$ cat src/rtl/prio_enc_hs_if.sv
// Request/grant bundle for prio_enc_hs: request inputs, priority mode,
// the valid/ready code output and the pending/busy status.
interface prio_enc_hs_if #(
  parameter int N = 8,
  parameter int W = 3
);
  logic [N-1:0] d;
  logic [1:0]   mode;
  logic [W-1:0] out_code;
  logic         out_vld;
  logic         out_rdy;
  logic [N-1:0] pending;
  logic         busy;

  modport master (
    output d, mode, out_rdy,
    input  out_code, out_vld, pending, busy
  );

  modport slave (
    input  d, mode, out_rdy,
    output out_code, out_vld, pending, busy
  );
endinterface

$ cat src/rtl/prio_enc_hs.sv
// Sticky-request priority encoder: captures request pulses into a pending
// register and hands out one index per cycle through a valid/ready stage.
module prio_enc_hs #(
  parameter int N = 8,
  parameter int W = 3
) (
  input logic         clk,
  input logic         rst_n,
  prio_enc_hs_if.slave bus
);

  if (N < 2 || W != $clog2(N)) begin : g_bad_param
    $error("prio_enc_hs: N must be >= 2 and W must equal clog2(N)");
  end

  logic [N-1:0] pending_q;
  logic [W-1:0] code_q;
  logic         vld_q;
  logic [W-1:0] last_q;

  logic [W-1:0] sel;
  logic         found;
  int           idx;
  logic [N-1:0] grant_mask;
  logic         load;

  // Selection only looks at registered pending, so fresh requests wait a cycle.
  always_comb begin
    sel   = '0;
    found = 1'b0;
    idx   = 0;
    case (bus.mode)
      2'd1: begin
        for (int i = N - 1; i >= 0; i--) begin
          if (pending_q[W'(i)]) sel = W'(i);
        end
      end
      2'd2: begin
        for (int k = 1; k <= N; k++) begin
          idx = (int'(last_q) + k) % N;
          if (!found && pending_q[W'(idx)]) begin
            sel   = W'(idx);
            found = 1'b1;
          end
        end
      end
      default: begin
        for (int i = 0; i < N; i++) begin
          if (pending_q[W'(i)]) sel = W'(i);
        end
      end
    endcase
  end

  assign grant_mask = N'(1) << sel;
  assign load       = (!vld_q || bus.out_rdy) && (pending_q != '0);

  always_ff @(posedge clk) begin
    if (!rst_n) begin
      pending_q <= '0;
      vld_q     <= 1'b0;
      code_q    <= '0;
      last_q    <= W'(N - 1);
    end else if (load) begin
      code_q    <= sel;
      vld_q     <= 1'b1;
      last_q    <= sel;
      // OR-ing d after the clear lets a same-edge request re-arm the granted bit.
      pending_q <= (pending_q & ~grant_mask) | bus.d;
    end else begin
      if (vld_q && bus.out_rdy) vld_q <= 1'b0;
      pending_q <= pending_q | bus.d;
    end
  end

  assign bus.out_code = code_q;
  assign bus.out_vld  = vld_q;
  assign bus.pending  = pending_q;
  assign bus.busy     = vld_q || (pending_q != '0);

endmodule

$ cat src/flat_wrapper.sv
// flat-port wrapper written by rule: the top's interface ports become plain ports
module prio_enc_hs_flat 
#(
  parameter int N = 8,
  parameter int W = 3
)
  (clk, rst_n, bus_d, bus_mode, bus_out_rdy, bus_out_code, bus_out_vld, bus_pending, bus_busy);
  prio_enc_hs_if #(.N(N), .W(W)) bus_i ();
  input logic clk;
  input logic rst_n;
  input wire logic [$bits(bus_i.d)-1:0] bus_d;
  input wire logic [$bits(bus_i.mode)-1:0] bus_mode;
  input wire logic [$bits(bus_i.out_rdy)-1:0] bus_out_rdy;
  output wire logic [$bits(bus_i.out_code)-1:0] bus_out_code;
  output wire logic [$bits(bus_i.out_vld)-1:0] bus_out_vld;
  output wire logic [$bits(bus_i.pending)-1:0] bus_pending;
  output wire logic [$bits(bus_i.busy)-1:0] bus_busy;
  assign bus_i.d = bus_d;
  assign bus_i.mode = bus_mode;
  assign bus_i.out_rdy = bus_out_rdy;
  assign bus_out_code = bus_i.out_code;
  assign bus_out_vld = bus_i.out_vld;
  assign bus_pending = bus_i.pending;
  assign bus_busy = bus_i.busy;
  prio_enc_hs #(.N(N), .W(W)) u_core (.clk(clk), .rst_n(rst_n), .bus(bus_i));
endmodule
$ cat config.mk
export PLATFORM = ihp-sg13g2
export DESIGN_NAME = prio_enc_hs_flat
export DESIGN_NICKNAME = d
export VERILOG_FILES = /design/src/rtl/prio_enc_hs_if.sv /design/src/rtl/prio_enc_hs.sv /design/src/flat_wrapper.sv
export SDC_FILE = /design/constraint.sdc
export NUM_CORES = 1
export LEC_CHECK = 0
export BUFFER_PORTS_ARGS = -buffer_cell sg13g2_buf_2
export CORE_MARGIN = 20
export CORE_UTILIZATION = 40
export DETAILED_ROUTE_END_ITERATION = 8
export MAX_ROUTING_LAYER = Metal4
export PLACE_DENSITY_LB_ADDON = 0.15
export SETUP_SLACK_MARGIN = 0.4
export SYNTH_ARGS = -nofsm -noshare
export SYNTH_HDL_FRONTEND = slang
export SYNTH_SLANG_ARGS = --single-unit
$ cat constraint.sdc
create_clock -name clk -period 1.7 [get_ports clk]
set_clock_uncertainty 0.15 [all_clocks]
set_input_delay 0.34 -clock clk [delete_from_list [all_inputs] [get_ports clk]]
set_output_delay 0.34 -clock clk [all_outputs]
set_load 0.03 [all_outputs]
### Word-level counts from Yosys, hierarchy flattened

Cells that the tools add are included.

| word-level totals | value |
|---|---|
| flip-flop bits (word level) | 15 |
| input port bits | 13 |
| output and inout bits | 13 |
| word-level logic and storage cells | 105 |

| cells by class | value |
|---|---|
| add/subtract/negate cells | 8 |
| order comparisons | 8 |
| eq/ne operators | 2 |
| shift-type cells | 1 |
| mux-type cells | 57 |
| bitwise gates (word level) | 4 |
| reduce and logical (&&, ||, !) cells | 21 |

Operator list:

| cell | count |
|---|---|
| 3-bit by 5-bit < comparator with 1-bit output (second input constant) | 8 |
| 1-bit two-way mux | 33 |
| 1-bit binary-select mux with 3-bit select | 8 |
| 3-bit two-way mux | 8 |
| 8-bit OR | 2 |
| 3-bit adder (second input constant) | 4 |
| 2-bit two-way mux | 6 |
| 1-bit logical AND | 9 |
| 8-bit bitwise AND | 1 |
| 1-bit zero test | 8 |
| 8-bit two-way mux | 1 |
| 8-bit NOT | 1 |
| 8-bit nonzero test | 1 |
| 1-bit by 3-bit << shifter with 8-bit output (first input constant) | 1 |
| 3-bit by 1-bit adder with 3-bit output (second input constant) | 2 |
| 3-bit by 2-bit adder with 3-bit output (second input constant) | 2 |
| 3-bit one-hot mux with 2 select lines | 1 |
| 2-bit by 1-bit == test with 1-bit output (second input constant) | 1 |
| 2-bit == test (second input constant) | 1 |
| 1-bit logical OR | 2 |
| 2-bit nonzero test | 1 |

### Longest topological paths before layout

Gate-level depths: netlist (run 1).

| logic depth | value |
|---|---|
| depth in word-level cells | 39 |
| gate-level depth with buffers | 11 |
| depth with buffers taken out | 9 |

### Worst setup path after synthesis (run 1)

Ideal clock, no wire load.

| timing | value |
|---|---|
| path type | register to register |
| start | reg u_core.last_q[1] |
| end | reg u_core.pending_q[0], in the netlist u_core.bus.pending[0] |
| arrival time | 1.613 ns |
| required time | 1.424 ns |
| setup slack | -0.189 ns |
| cell stages (with the launch flop) | 12 |
| buffers on the path | 2 |
| period minus slack after synthesis | 1.889 ns |
| cells stage by stage | dfrbpq_1 > buf_16 > buf_16 > xor2_1 > mux2_1 > and2_1 > a221oi_1 > nand2_1 > a21o_1 > a21o_2 > nor4_1 > a21oi_1 |

| between the ends | value |
|---|---|
| cells in the longest elaborated chain, start to end | 39 |
| elaborated cells between the ends (all ways) | 74 |
| those cells by class | 8 x add/sub; 1 x shift; 48 x mux; 3 x bitwise; 14 x reduce/logical |

RTL lines:

| item | line | RTL |
|---|---|---|
| from (decl) | prio_enc_hs.sv:19 | `logic [W-1:0] last_q;` |
| from (signal assigned) | prio_enc_hs.sv:63 | `last_q <= W'(N - 1);` |
| from (signal assigned) | prio_enc_hs.sv:67 | `last_q <= sel;` |
| 3-bit by 1-bit adder with 3-bit output | prio_enc_hs.sv:40 | `idx = (int'(last_q) + k) % N;` |
| 1-bit binary-select mux with 3-bit select | prio_enc_hs.sv:41 | `if (!found && pending_q[W'(idx)]) begin` |
| 1-bit two-way mux (not written as such) (2 in series) | prio_enc_hs.sv:41 |  |
| 1-bit two-way mux | prio_enc_hs.sv:41 |  |
| 1-bit two-way mux | prio_enc_hs.sv:32 | `case (bus.mode)` |
| 1-bit zero test | prio_enc_hs.sv:41 |  |
| 1-bit logical AND | prio_enc_hs.sv:41 |  |
| 1-bit two-way mux | prio_enc_hs.sv:41 |  |
| (+22 left out) | n/a |  |
| 1-bit logical AND | prio_enc_hs.sv:41 |  |
| 3-bit two-way mux (*) | prio_enc_hs.sv:41 |  |
| 3-bit one-hot mux with 2 select lines (*) | prio_enc_hs.sv:32 |  |
| 1-bit by 3-bit << shifter with 8-bit output (*) | prio_enc_hs.sv:55 | `assign grant_mask = N'(1) << sel;` |
| 8-bit NOT (*) | prio_enc_hs.sv:69 | `pending_q <= (pending_q & ~grant_mask) \| bus.d;` |
| 8-bit bitwise AND (*) | prio_enc_hs.sv:69 |  |
| 8-bit OR (*) | prio_enc_hs.sv:69 |  |
| 8-bit two-way mux (*) | prio_enc_hs.sv:64 | `end else if (load) begin` |
| to (signal assigned) | prio_enc_hs.sv:69 |  |
| to (signal assigned) | prio_enc_hs.sv:72 | `pending_q <= pending_q \| bus.d;` |
| to (decl) | prio_enc_hs.sv:16 | `logic [N-1:0] pending_q;` |

Mark *: on every way between the ends. The rest lies on a longest branch, timed or not. The select of a mux whose other input is x is not followed.
A chain may end at the register's enable or synchronous reset.

### Worst setup path after layout (run 1)

| timing | value |
|---|---|
| start | reg u_core.last_q[1] |
| end | reg u_core.pending_q[2], in the netlist u_core.bus.pending[2] |

Same word-level chain as after synthesis.

==> out/summary.txt, run 1 <==
status -> finished, violations left
failing checks -> setup timing
commonest non-fill, non-tap cell in the layout -> buf_1
peak per-stage delay on the critical path -> 270 ps
GRT Metal2 Usage -> 17.2%
Yosys reg bits -> 15
Tap Count -> 0
most frequent cells in the layout -> buf_1 (62), buf_2 (38), o21ai_1 (19), nor2_1 (15), tiehi (15)
gr usage total -> 8.74%
ratio of cells with drive above 1 in the final layout -> 28.3%
Num CTS Buffers -> 5
Yosys cell types -> 38
gr ovfl total -> 0
worst-skew pair later-pin latency -> 190 ps
routability cong. -> 0.620
RSZ-0062 raised after global routing -> true
max-fanout violation count -> 0
Std-Cell Rows -> 21
vias in the first global route -> 1687
TritonCTS clock tree -> done
Seq/Total Area, Yosys -> 27.2%
# port buffers -> 25
pwr dens -> 523 nW/um^2
Starting Density -> 41.7%
largest net degree at the start of global routing -> 9
DIE AREA -> 14900 um^2
area of the multi-input gates -> 1830 um^2
Power Total -> 1.97 mW
worst path bufs/invs -> 2
HP Class -> reg2reg
Post-Syn Area -> 2700 um^2
# IOs -> 26
final setup violating endpoints -> 14
Post-synth top flop -> dfrbpq_1
minimum clock period -> 1970 ps
via count -> 1794
Worst-path clk slew -> 40 ps
core area -> 6480 um^2
period utilization -> 116%
initial DRC count -> 137
Max-cap violations -> 0
YS warnings -> 1
worst vdd ir -> 4.03 mV
Root Driver -> buf_4
H-tree depth -> 2
Critical Path Source Type -> flip-flop
Mapped Cells -> 177
Routed Antenna Nets -> 0
Worst EP required -> 1620 ps
DRC errors left -> 0
first-pass GRT wire length -> 10.3 mm
Total Routed Length -> 6.59 mm
clock share of power -> 10.6%
# nets final -> 312
Worst Setup End Kind -> flip-flop
antenna violations before repair -> 0
crit-path max FO -> 6
Final Hold Vio Count -> 0
Area Overhead vs Synth -> 39.3%
Tightest Pin Transition -> 218 ps
busiest grt layer -> Metal2
Top delay family on crit path -> compound AO/OA/AOI/OAI gates
Antenna diodes -> 0
Setup TNS -> -2900 ps
Sw Share -> 36.5%
CTS max path bufs -> 2
Die Width -> 122 um
slowest CP cell -> mux4_1
Max Fclk -> 508 MHz
CTS sink cnt -> 15
Seq pwr share -> 29.0%
DR WL/cell -> 22.0 um
Slew Viols, Final -> 0
hold_ws -> 156 ps
die height -> 122 um
Avg Synthesized Cell Area -> 15.3 um^2
Int Power -> 1.25 mW
final worst slack -> -270 ps
Metal4 track demand over resource -> 0%
Sw Pwr -> 0.717 mW
number of vias per cell -> 5.98
Worst EP arrival -> 1890 ps
DP HPWL -> 5.26 mm
cells along the critical path -> buf_8, mux4_1, buf_1, mux2_1, and2_1, a221oi_1, nand2_1, a21o_1, a21o_2, nor4_2, a21oi_1
leakage power -> 191 nW
Worst Setup Path Type -> reg2reg
DRT Pass-1 Iters -> 4
relative slew slack -> 91.3%
FF+latch area -> 742 um^2
Logic pwr share -> 60.4%
Metal3 usage -> 8.99%
fillers -> 369
## metal layers
metal	wire [um]	share of wire [%]
Metal2	3590	55
Metal3	2600	39
Metal4	396	6.0
Metal5	0	0
## what timing repair did
| item | CTS | global route |
|---|---|---|
| endpoints found under the hold margin | 0 | 0 |
| setup endpoints to repair | 15 | 15 |
| pin swaps | 13 | 21 |
| gates resized for setup | 13 | 18 |
| hold buffers | 0 | 0 |
| setup buffers | 15 | 7 |
## kinds of logic (layout without fill, tap and decap cells)
family	after synthesis	in the layout	synth area share (%)
AO/OA/AOI/OAI	58	58	23.0
XOR/XNOR	3	3	1.61
buffers and inverters	13	122	8.13
flip-flops	15	15	27.2
multiplexers	12	12	14.0
other	1	15	0.269
AND/OR/NAND/NOR	75	75	25.7
## through the flow
stage / worst slack, ps / utilization, % / cell area [um^2] / std cells
floorplan: -163 / - / 2840 / 191
global placement: -254 / 51.6 / 3340 / 270
detailed placement: -275 / 51.6 / 3340 / 270
CTS: -226 / 55.5 / 3600 / 293
global route: -364 / 58.1 / 3760 / 300
finish: -270 / 58.1 / 3760 / 300
## power by group through the flow
stage          clock [mW]  combinational [mW]  sequential, mW
4_1_cts             0.215                1.08           0.569
2_1_floorplan           0               0.687           0.598
3_3_place_gp            0               0.982           0.576
3_5_place_dp            0                1.00           0.578
6_report            0.209                1.19           0.571
5_1_grt             0.231                1.28           0.576
## tightest hold or removal path, cell delays in order, from the launching register on
cell and delay [ps]:
dfrbpq_1 180, nand2_1 40, a21oi_2 50
## final cells by class
class	instances	share of cell area, %
clock buffers	7	2.31
clock inverters	1	0.145
inverters	7	1.01
multi-input cells	148	48.5
flip-flops and latches	15	19.7
tie cells	15	2.89
repair buffers	107	25.4
## registers in the layout, summed over array words and instances (netlist names)
| name | flops |
|---|---|
| u_core.bus.out_code | 3 |
| u_core.last_q | 3 |
| u_core.bus.pending | 8 |
| u_core.bus.out_vld | 1 |
## synth_stat cells (all sizes together), types with 4 or more instances
master | count | area, um^2
nor2b | 9 | 81.6
and2 | 5 | 47.2
a22oi | 4 | 43.4
nand2 | 12 | 98.0
mux2 | 4 | 74.4
dfrbpq | 15 | 735
a221oi | 6 | 87.1
o21ai | 19 | 172
nor4 | 6 | 65.3
nand2b | 7 | 68.9
nor2 | 16 | 116
inv | 7 | 38.1
nand3 | 5 | 45.4
buf | 6 | 181
mux4 | 8 | 305
a21o | 6 | 78.0
nor3 | 4 | 43.5
a21oi | 23 | 241
or2 | 4 | 38.1
## worst paths after layout
check,start,to,slack [ps],cells after the start
hold reg to reg,u_core.bus.out_code[2],u_core.bus.out_code[2],160,2
setup reg to reg,u_core.last_q[1],u_core.bus.pending[2],-270,11
setup / recovery,u_core.last_q[1],u_core.bus.pending[2],-270,11
hold / removal,u_core.bus.out_code[2],u_core.bus.out_code[2],160,2
Note: power is estimated with default switching activity, not from simulation.
==> run 2, diff against run 1 <==
--- a/config.mk
+++ b/config.mk
@@ -11,7 +11,6 @@
 export DETAILED_ROUTE_END_ITERATION = 8
 export MAX_ROUTING_LAYER = Metal4
 export PLACE_DENSITY_LB_ADDON = 0.15
-export SETUP_SLACK_MARGIN = 0.4
 export SYNTH_ARGS = -nofsm -noshare
 export SYNTH_HDL_FRONTEND = slang
 export SYNTH_SLANG_ARGS = --single-unit
==> constraint.sdc (replaced) <==
create_clock -name clk -period 1.89 [get_ports clk]
set_clock_uncertainty 0.15 [all_clocks]
set_input_delay 0.378 -clock clk [delete_from_list [all_inputs] [get_ports clk]]
set_output_delay 0.378 -clock clk [all_outputs]
set_load 0.03 [all_outputs]
==> out/summary.txt, run 2 (synthesized netlist as in run 1, its figures left out) <==
RSZ-0062 raised after global routing -> true
Starting Density -> 41.7%
Num CTS Buffers -> 5
gr usage total -> 8.46%
Antenna diodes -> 0
Std-Cell Rows -> 21
routability cong. -> 0.628
leakage power -> 203 nW
DR WL/cell -> 22.9 um
Int Power -> 1.02 mW
pwr dens -> 473 nW/um^2
# port buffers -> 25
Worst Setup End Kind -> flip-flop
most frequent cells in the layout -> buf_1 (48), buf_2 (32), o21ai_1 (19), nor2_1 (16), a21oi_1 (16)
DRT Pass-1 Iters -> 4
failing checks -> setup timing
gr ovfl total -> 0
Die Width -> 122 um
DIE AREA -> 14900 um^2
first-pass GRT wire length -> 10.1 mm
initial DRC count -> 63
die height -> 122 um
period utilization -> 105%
Total Routed Length -> 6.27 mm
status -> finished, violations left
Max Fclk -> 505 MHz
max reg flops -> 8
vias in the first global route -> 1687
DRC errors left -> 0
Seq pwr share -> 31.2%
Area Overhead vs Synth -> 27.1%
# IOs -> 26
final setup violating endpoints -> 12
core area -> 6480 um^2
Slew Viols, Final -> 0
Worst-path clk slew -> 40 ps
commonest non-fill, non-tap cell in the layout -> buf_1
worst-skew pair later-pin latency -> 180 ps
Sw Share -> 37.4%
Worst EP required -> 1800 ps
Logic pwr share -> 58.0%
Root Driver -> buf_4
DP HPWL -> 5.24 mm
number of vias per cell -> 6.07
Tightest Pin Transition -> 240 ps
max-fanout violation count -> 0
ratio of cells with drive above 1 in the final layout -> 22.6%
antenna violations before repair -> 0
Routed Antenna Nets -> 0
worst vdd ir -> 4.10 mV
Tap Count -> 0
H-tree depth -> 2
Max-cap violations -> 0
largest net degree at the start of global routing -> 9
HP Class -> reg2reg
relative slew slack -> 90.4%
via count -> 1662
# nets final -> 288
Critical Path Source Type -> flip-flop
Worst EP arrival -> 1890 ps
CTS sink cnt -> 15
Final Util -> 53.0%
CTS max path bufs -> 2
hold_ws -> 153 ps
Final Hold Vio Count -> 0
final worst slack -> -89.1 ps
Post-CTS Hold Fix Bufs -> 0
crit-path max FO -> 6
Setup TNS -> -558 ps
minimum clock period -> 1980 ps
Worst Setup Path Type -> reg2reg
clock share of power -> 10.8%
TritonCTS clock tree -> done
pre-CTS WS -> -78.0 ps
Sw Pwr -> 0.608 mW
-- run 2: critical path: stages (launching register included) --
cell and delay [ps]:
dfrbpq_2 200, buf_8 90, buf_2 80, or3_2 180, nand2_2 80, a221oi_1 130, buf_1 100, a221oi_1 190
nand2_1 90, a21o_1 130, a21o_2 180, nor4_1 160, a21oi_1 100
-- run 2: through the flow --
stage                     instances  cell area [um^2]  power [mW]
after CTS                       273              3430        1.61
after global routing            274              3430        1.72
after floorplan                 191              2800        1.15
after global placement          261              3260        1.38
after detailed placement        261              3260        1.40
final                           274              3430        1.63
-- run 2: area by class of cell --
type,count,area (um^2)
Multi-Input combinational cell,148,1770
Sequential cell,15,738
Inverter,7,38.1
Timing Repair Buffer,83,700
Tie cell,15,109
Fill cell,409,3040
Clock buffer,5,72.6
Clock inverter,1,5.44
-- run 2: final timing paths --
check	start	to	slack (ps)	cells past startpoint
worst min register to register	u_core.bus.out_code[2]	u_core.bus.out_code[2]	150	2
worst min-delay path	u_core.bus.out_code[2]	u_core.bus.out_code[2]	150	2
worst max-delay path	u_core.last_q[1]	u_core.bus.pending[2]	-90	12
worst max register to register	u_core.last_q[1]	u_core.bus.pending[2]	-90	12
-- run 2: power by group through the flow --
| stage | clock network [mW] | logic (mW) | registers [mW] |
|---|---|---|---|
| final | 0.176 | 0.942 | 0.507 |
| after global routing | 0.193 | 1.02 | 0.511 |
| after CTS | 0.180 | 0.928 | 0.507 |
| after detailed placement | 0 | 0.889 | 0.509 |
| after global placement | 0 | 0.876 | 0.507 |
| after floorplan | 0 | 0.611 | 0.535 |
-- run 2: routing by layer --
layer / global-route usage (%) / wire [um] / share of wire (%) / up-vias
Metal3: 8.51 / 2400 / 38 / 47
Metal4: 0.195 / 257 / 4.1 / 0
Metal1: - / - / - / 858
Metal5: - / 0 / 0 / -
Metal2: 16.6 / 3610 / 58 / 757
-- run 2: repair_timing --
action	CTS	global route
gates resized for setup	9	1
endpoints found under the setup margin	10	14
setup buffers	6	1
pin swaps	10	6
==> run 3, diff against run 2 <==
--- a/config.mk
+++ b/config.mk
@@ -6,8 +6,9 @@
 export NUM_CORES = 1
 export LEC_CHECK = 0
 export BUFFER_PORTS_ARGS = -buffer_cell sg13g2_buf_2
+export CAP_MARGIN = 10
 export CORE_MARGIN = 20
-export CORE_UTILIZATION = 40
+export CORE_UTILIZATION = 55
 export DETAILED_ROUTE_END_ITERATION = 8
 export MAX_ROUTING_LAYER = Metal4
 export PLACE_DENSITY_LB_ADDON = 0.15
==> out/summary.txt, run 3 (synthesized netlist as in run 1, its figures left out) <==
CTS max path bufs -> 2
FF+latch area -> 740 um^2
peak per-stage delay on the critical path -> 240 ps
Seq pwr share -> 30.3%
first-pass GRT wire length -> 10.3 mm
Starting Density -> 60.4%
Total Routed Length -> 6.86 mm
Int Power -> 1.04 mW
TritonCTS clock tree -> done
relative slew slack -> 90.8%
crit-path max FO -> 6
Routed Antenna Nets -> 0
via count -> 1836
most frequent cells in the layout -> buf_1 (52), buf_2 (36), o21ai_1 (19), a21oi_1 (15), tiehi (15)
pre-CTS WS -> -185 ps
Critical Path Source Type -> flip-flop
cells along the critical path -> buf_2, mux4_1, and3_1, a221oi_1, buf_2, a221oi_1, nand2_1, a21o_1, a21o_2, buf_2, nor3_2, a21oi_1
hold_ws -> 153 ps
fillers -> 183
Worst-path clk slew -> 40 ps
HP Class -> reg2reg
most used cell, CP -> buf_2
Worst EP arrival -> 1940 ps
clock share of power -> 10.3%
final worst slack -> -140 ps
area of the multi-input gates -> 1820 um^2
Max Fclk -> 493 MHz
Worst Setup Path Type -> reg2reg
worst vdd ir -> 2.96 mV
DIE AREA -> 12100 um^2
number of vias per cell -> 6.51
minimum clock period -> 2030 ps
largest net degree at the start of global routing -> 9
gr usage total -> 10.6%
DR WL/cell -> 24.3 um
Metal4 routed wirelength -> 779 um
leakage power -> 84.7 nW
Num CTS Buffers -> 5
status -> finished, violations left
Tap Count -> 0
RSZ-0062 raised after global routing -> true
worst reg2reg setup slack -> -140 ps
Die Width -> 110 um
routed length on Metal2 -> 3.62 mm
Top delay family on crit path -> compound AO/OA/AOI/OAI gates
worst path bufs/invs -> 3
antenna violations before repair -> 0
DRT Pass-1 Iters -> 4
DRC errors left -> 0
final setup violating endpoints -> 12
ratio of cells with drive above 1 in the final layout -> 25.9%
Post-CTS Hold Fix Bufs -> 0
# nets final -> 296
Root Driver -> buf_4
commonest non-fill, non-tap cell in the layout -> buf_1
Std-Cell Rows -> 17
H-tree depth -> 2
worst-skew pair later-pin latency -> 180 ps
DP HPWL -> 5.23 mm
Logic pwr share -> 59.4%
core area -> 4470 um^2
# port buffers -> 25
Antenna diodes -> 0
DR WL Metal3 -> 2.46 mm
gr ovfl total -> 0
Worst Setup End Kind -> flip-flop
failing checks -> setup timing
max reg flops -> 8
slowest CP cell -> mux4_1
max-fanout violation count -> 0
Sw Pwr -> 0.646 mW
pwr dens -> 475 nW/um^2
Worst EP required -> 1800 ps
routability cong. -> 0.661
Area Overhead vs Synth -> 31.3%
vias in the first global route -> 1673
Slew Viols, Final -> 0
die height -> 110 um
Final Hold Vio Count -> 0
Tightest Pin Transition -> 232 ps
Max-cap violations -> 0
Sw Share -> 38.3%
CTS sink cnt -> 15
initial DRC count -> 221
# IOs -> 26
period utilization -> 107%
-- run 3: final cells by class --
cell class	count	share of cell area, %
clock inverters	1	0.153
repair buffers	91	21.6
inverters	7	1.07
multi-input cells	148	51.2
tie cells	15	3.07
flip-flops and latches	15	20.9
clock buffers	5	2.05
-- run 3: final timing paths --
kind / start / to / cells past startpoint
worst max-delay path: u_core.last_q[1] / u_core.bus.pending[4] / 12
worst min-delay path: u_core.bus.out_code[2] / u_core.bus.out_code[2] / 2
worst max register to register: u_core.last_q[1] / u_core.bus.pending[4] / 12
worst min register to register: u_core.bus.out_code[2] / u_core.bus.out_code[2] / 2
-- run 3: timing repair --
action	4_1_cts	5_1_grt
endpoints found under the setup margin	12	14
setup buffers	9	7
pin swaps	12	9
resized for setup	11	8
-- run 3: power by group through the flow --
stage,sequential (mW),clock (mW),combinational [mW]
2_1_floorplan,0.535,0,0.611
3_3_place_gp,0.508,0,0.844
3_5_place_dp,0.511,0,0.881
4_1_cts,0.509,0.176,0.931
5_1_grt,0.515,0.188,1.07
6_report,0.511,0.173,1.00
-- run 3: per-stage QoR --
step           TNS [ps]  area, um^2  instances  power [mW]  util [%]
6_report          -1420        3550        282        1.68      79.3
2_1_floorplan         0        2800        191        1.15         -
3_3_place_gp       -956        3260        260        1.35      72.8
5_1_grt           -2580        3550        282        1.78      79.3
3_5_place_dp      -1490        3260        260        1.39      72.8
4_1_cts            -422        3460        275        1.62      77.4
-- run 3: worst min-delay path: cells and delay by family, from the launching register on --
family / cells / cell delay, ps
AO/OA/AOI/OAI: 1 / 50
flip-flops: 1 / 180
AND/OR/NAND/NOR: 1 / 40
-- run 3: metal layers --
layer / share of wire [%] / GRT usage, % / vias to the layer above
Metal5: 0 / - / -
Metal4: 11 / 0.589 / 0
Metal3: 36 / 9.66 / 123
Metal2: 53 / 21.8 / 838
Metal1: - / - / 875
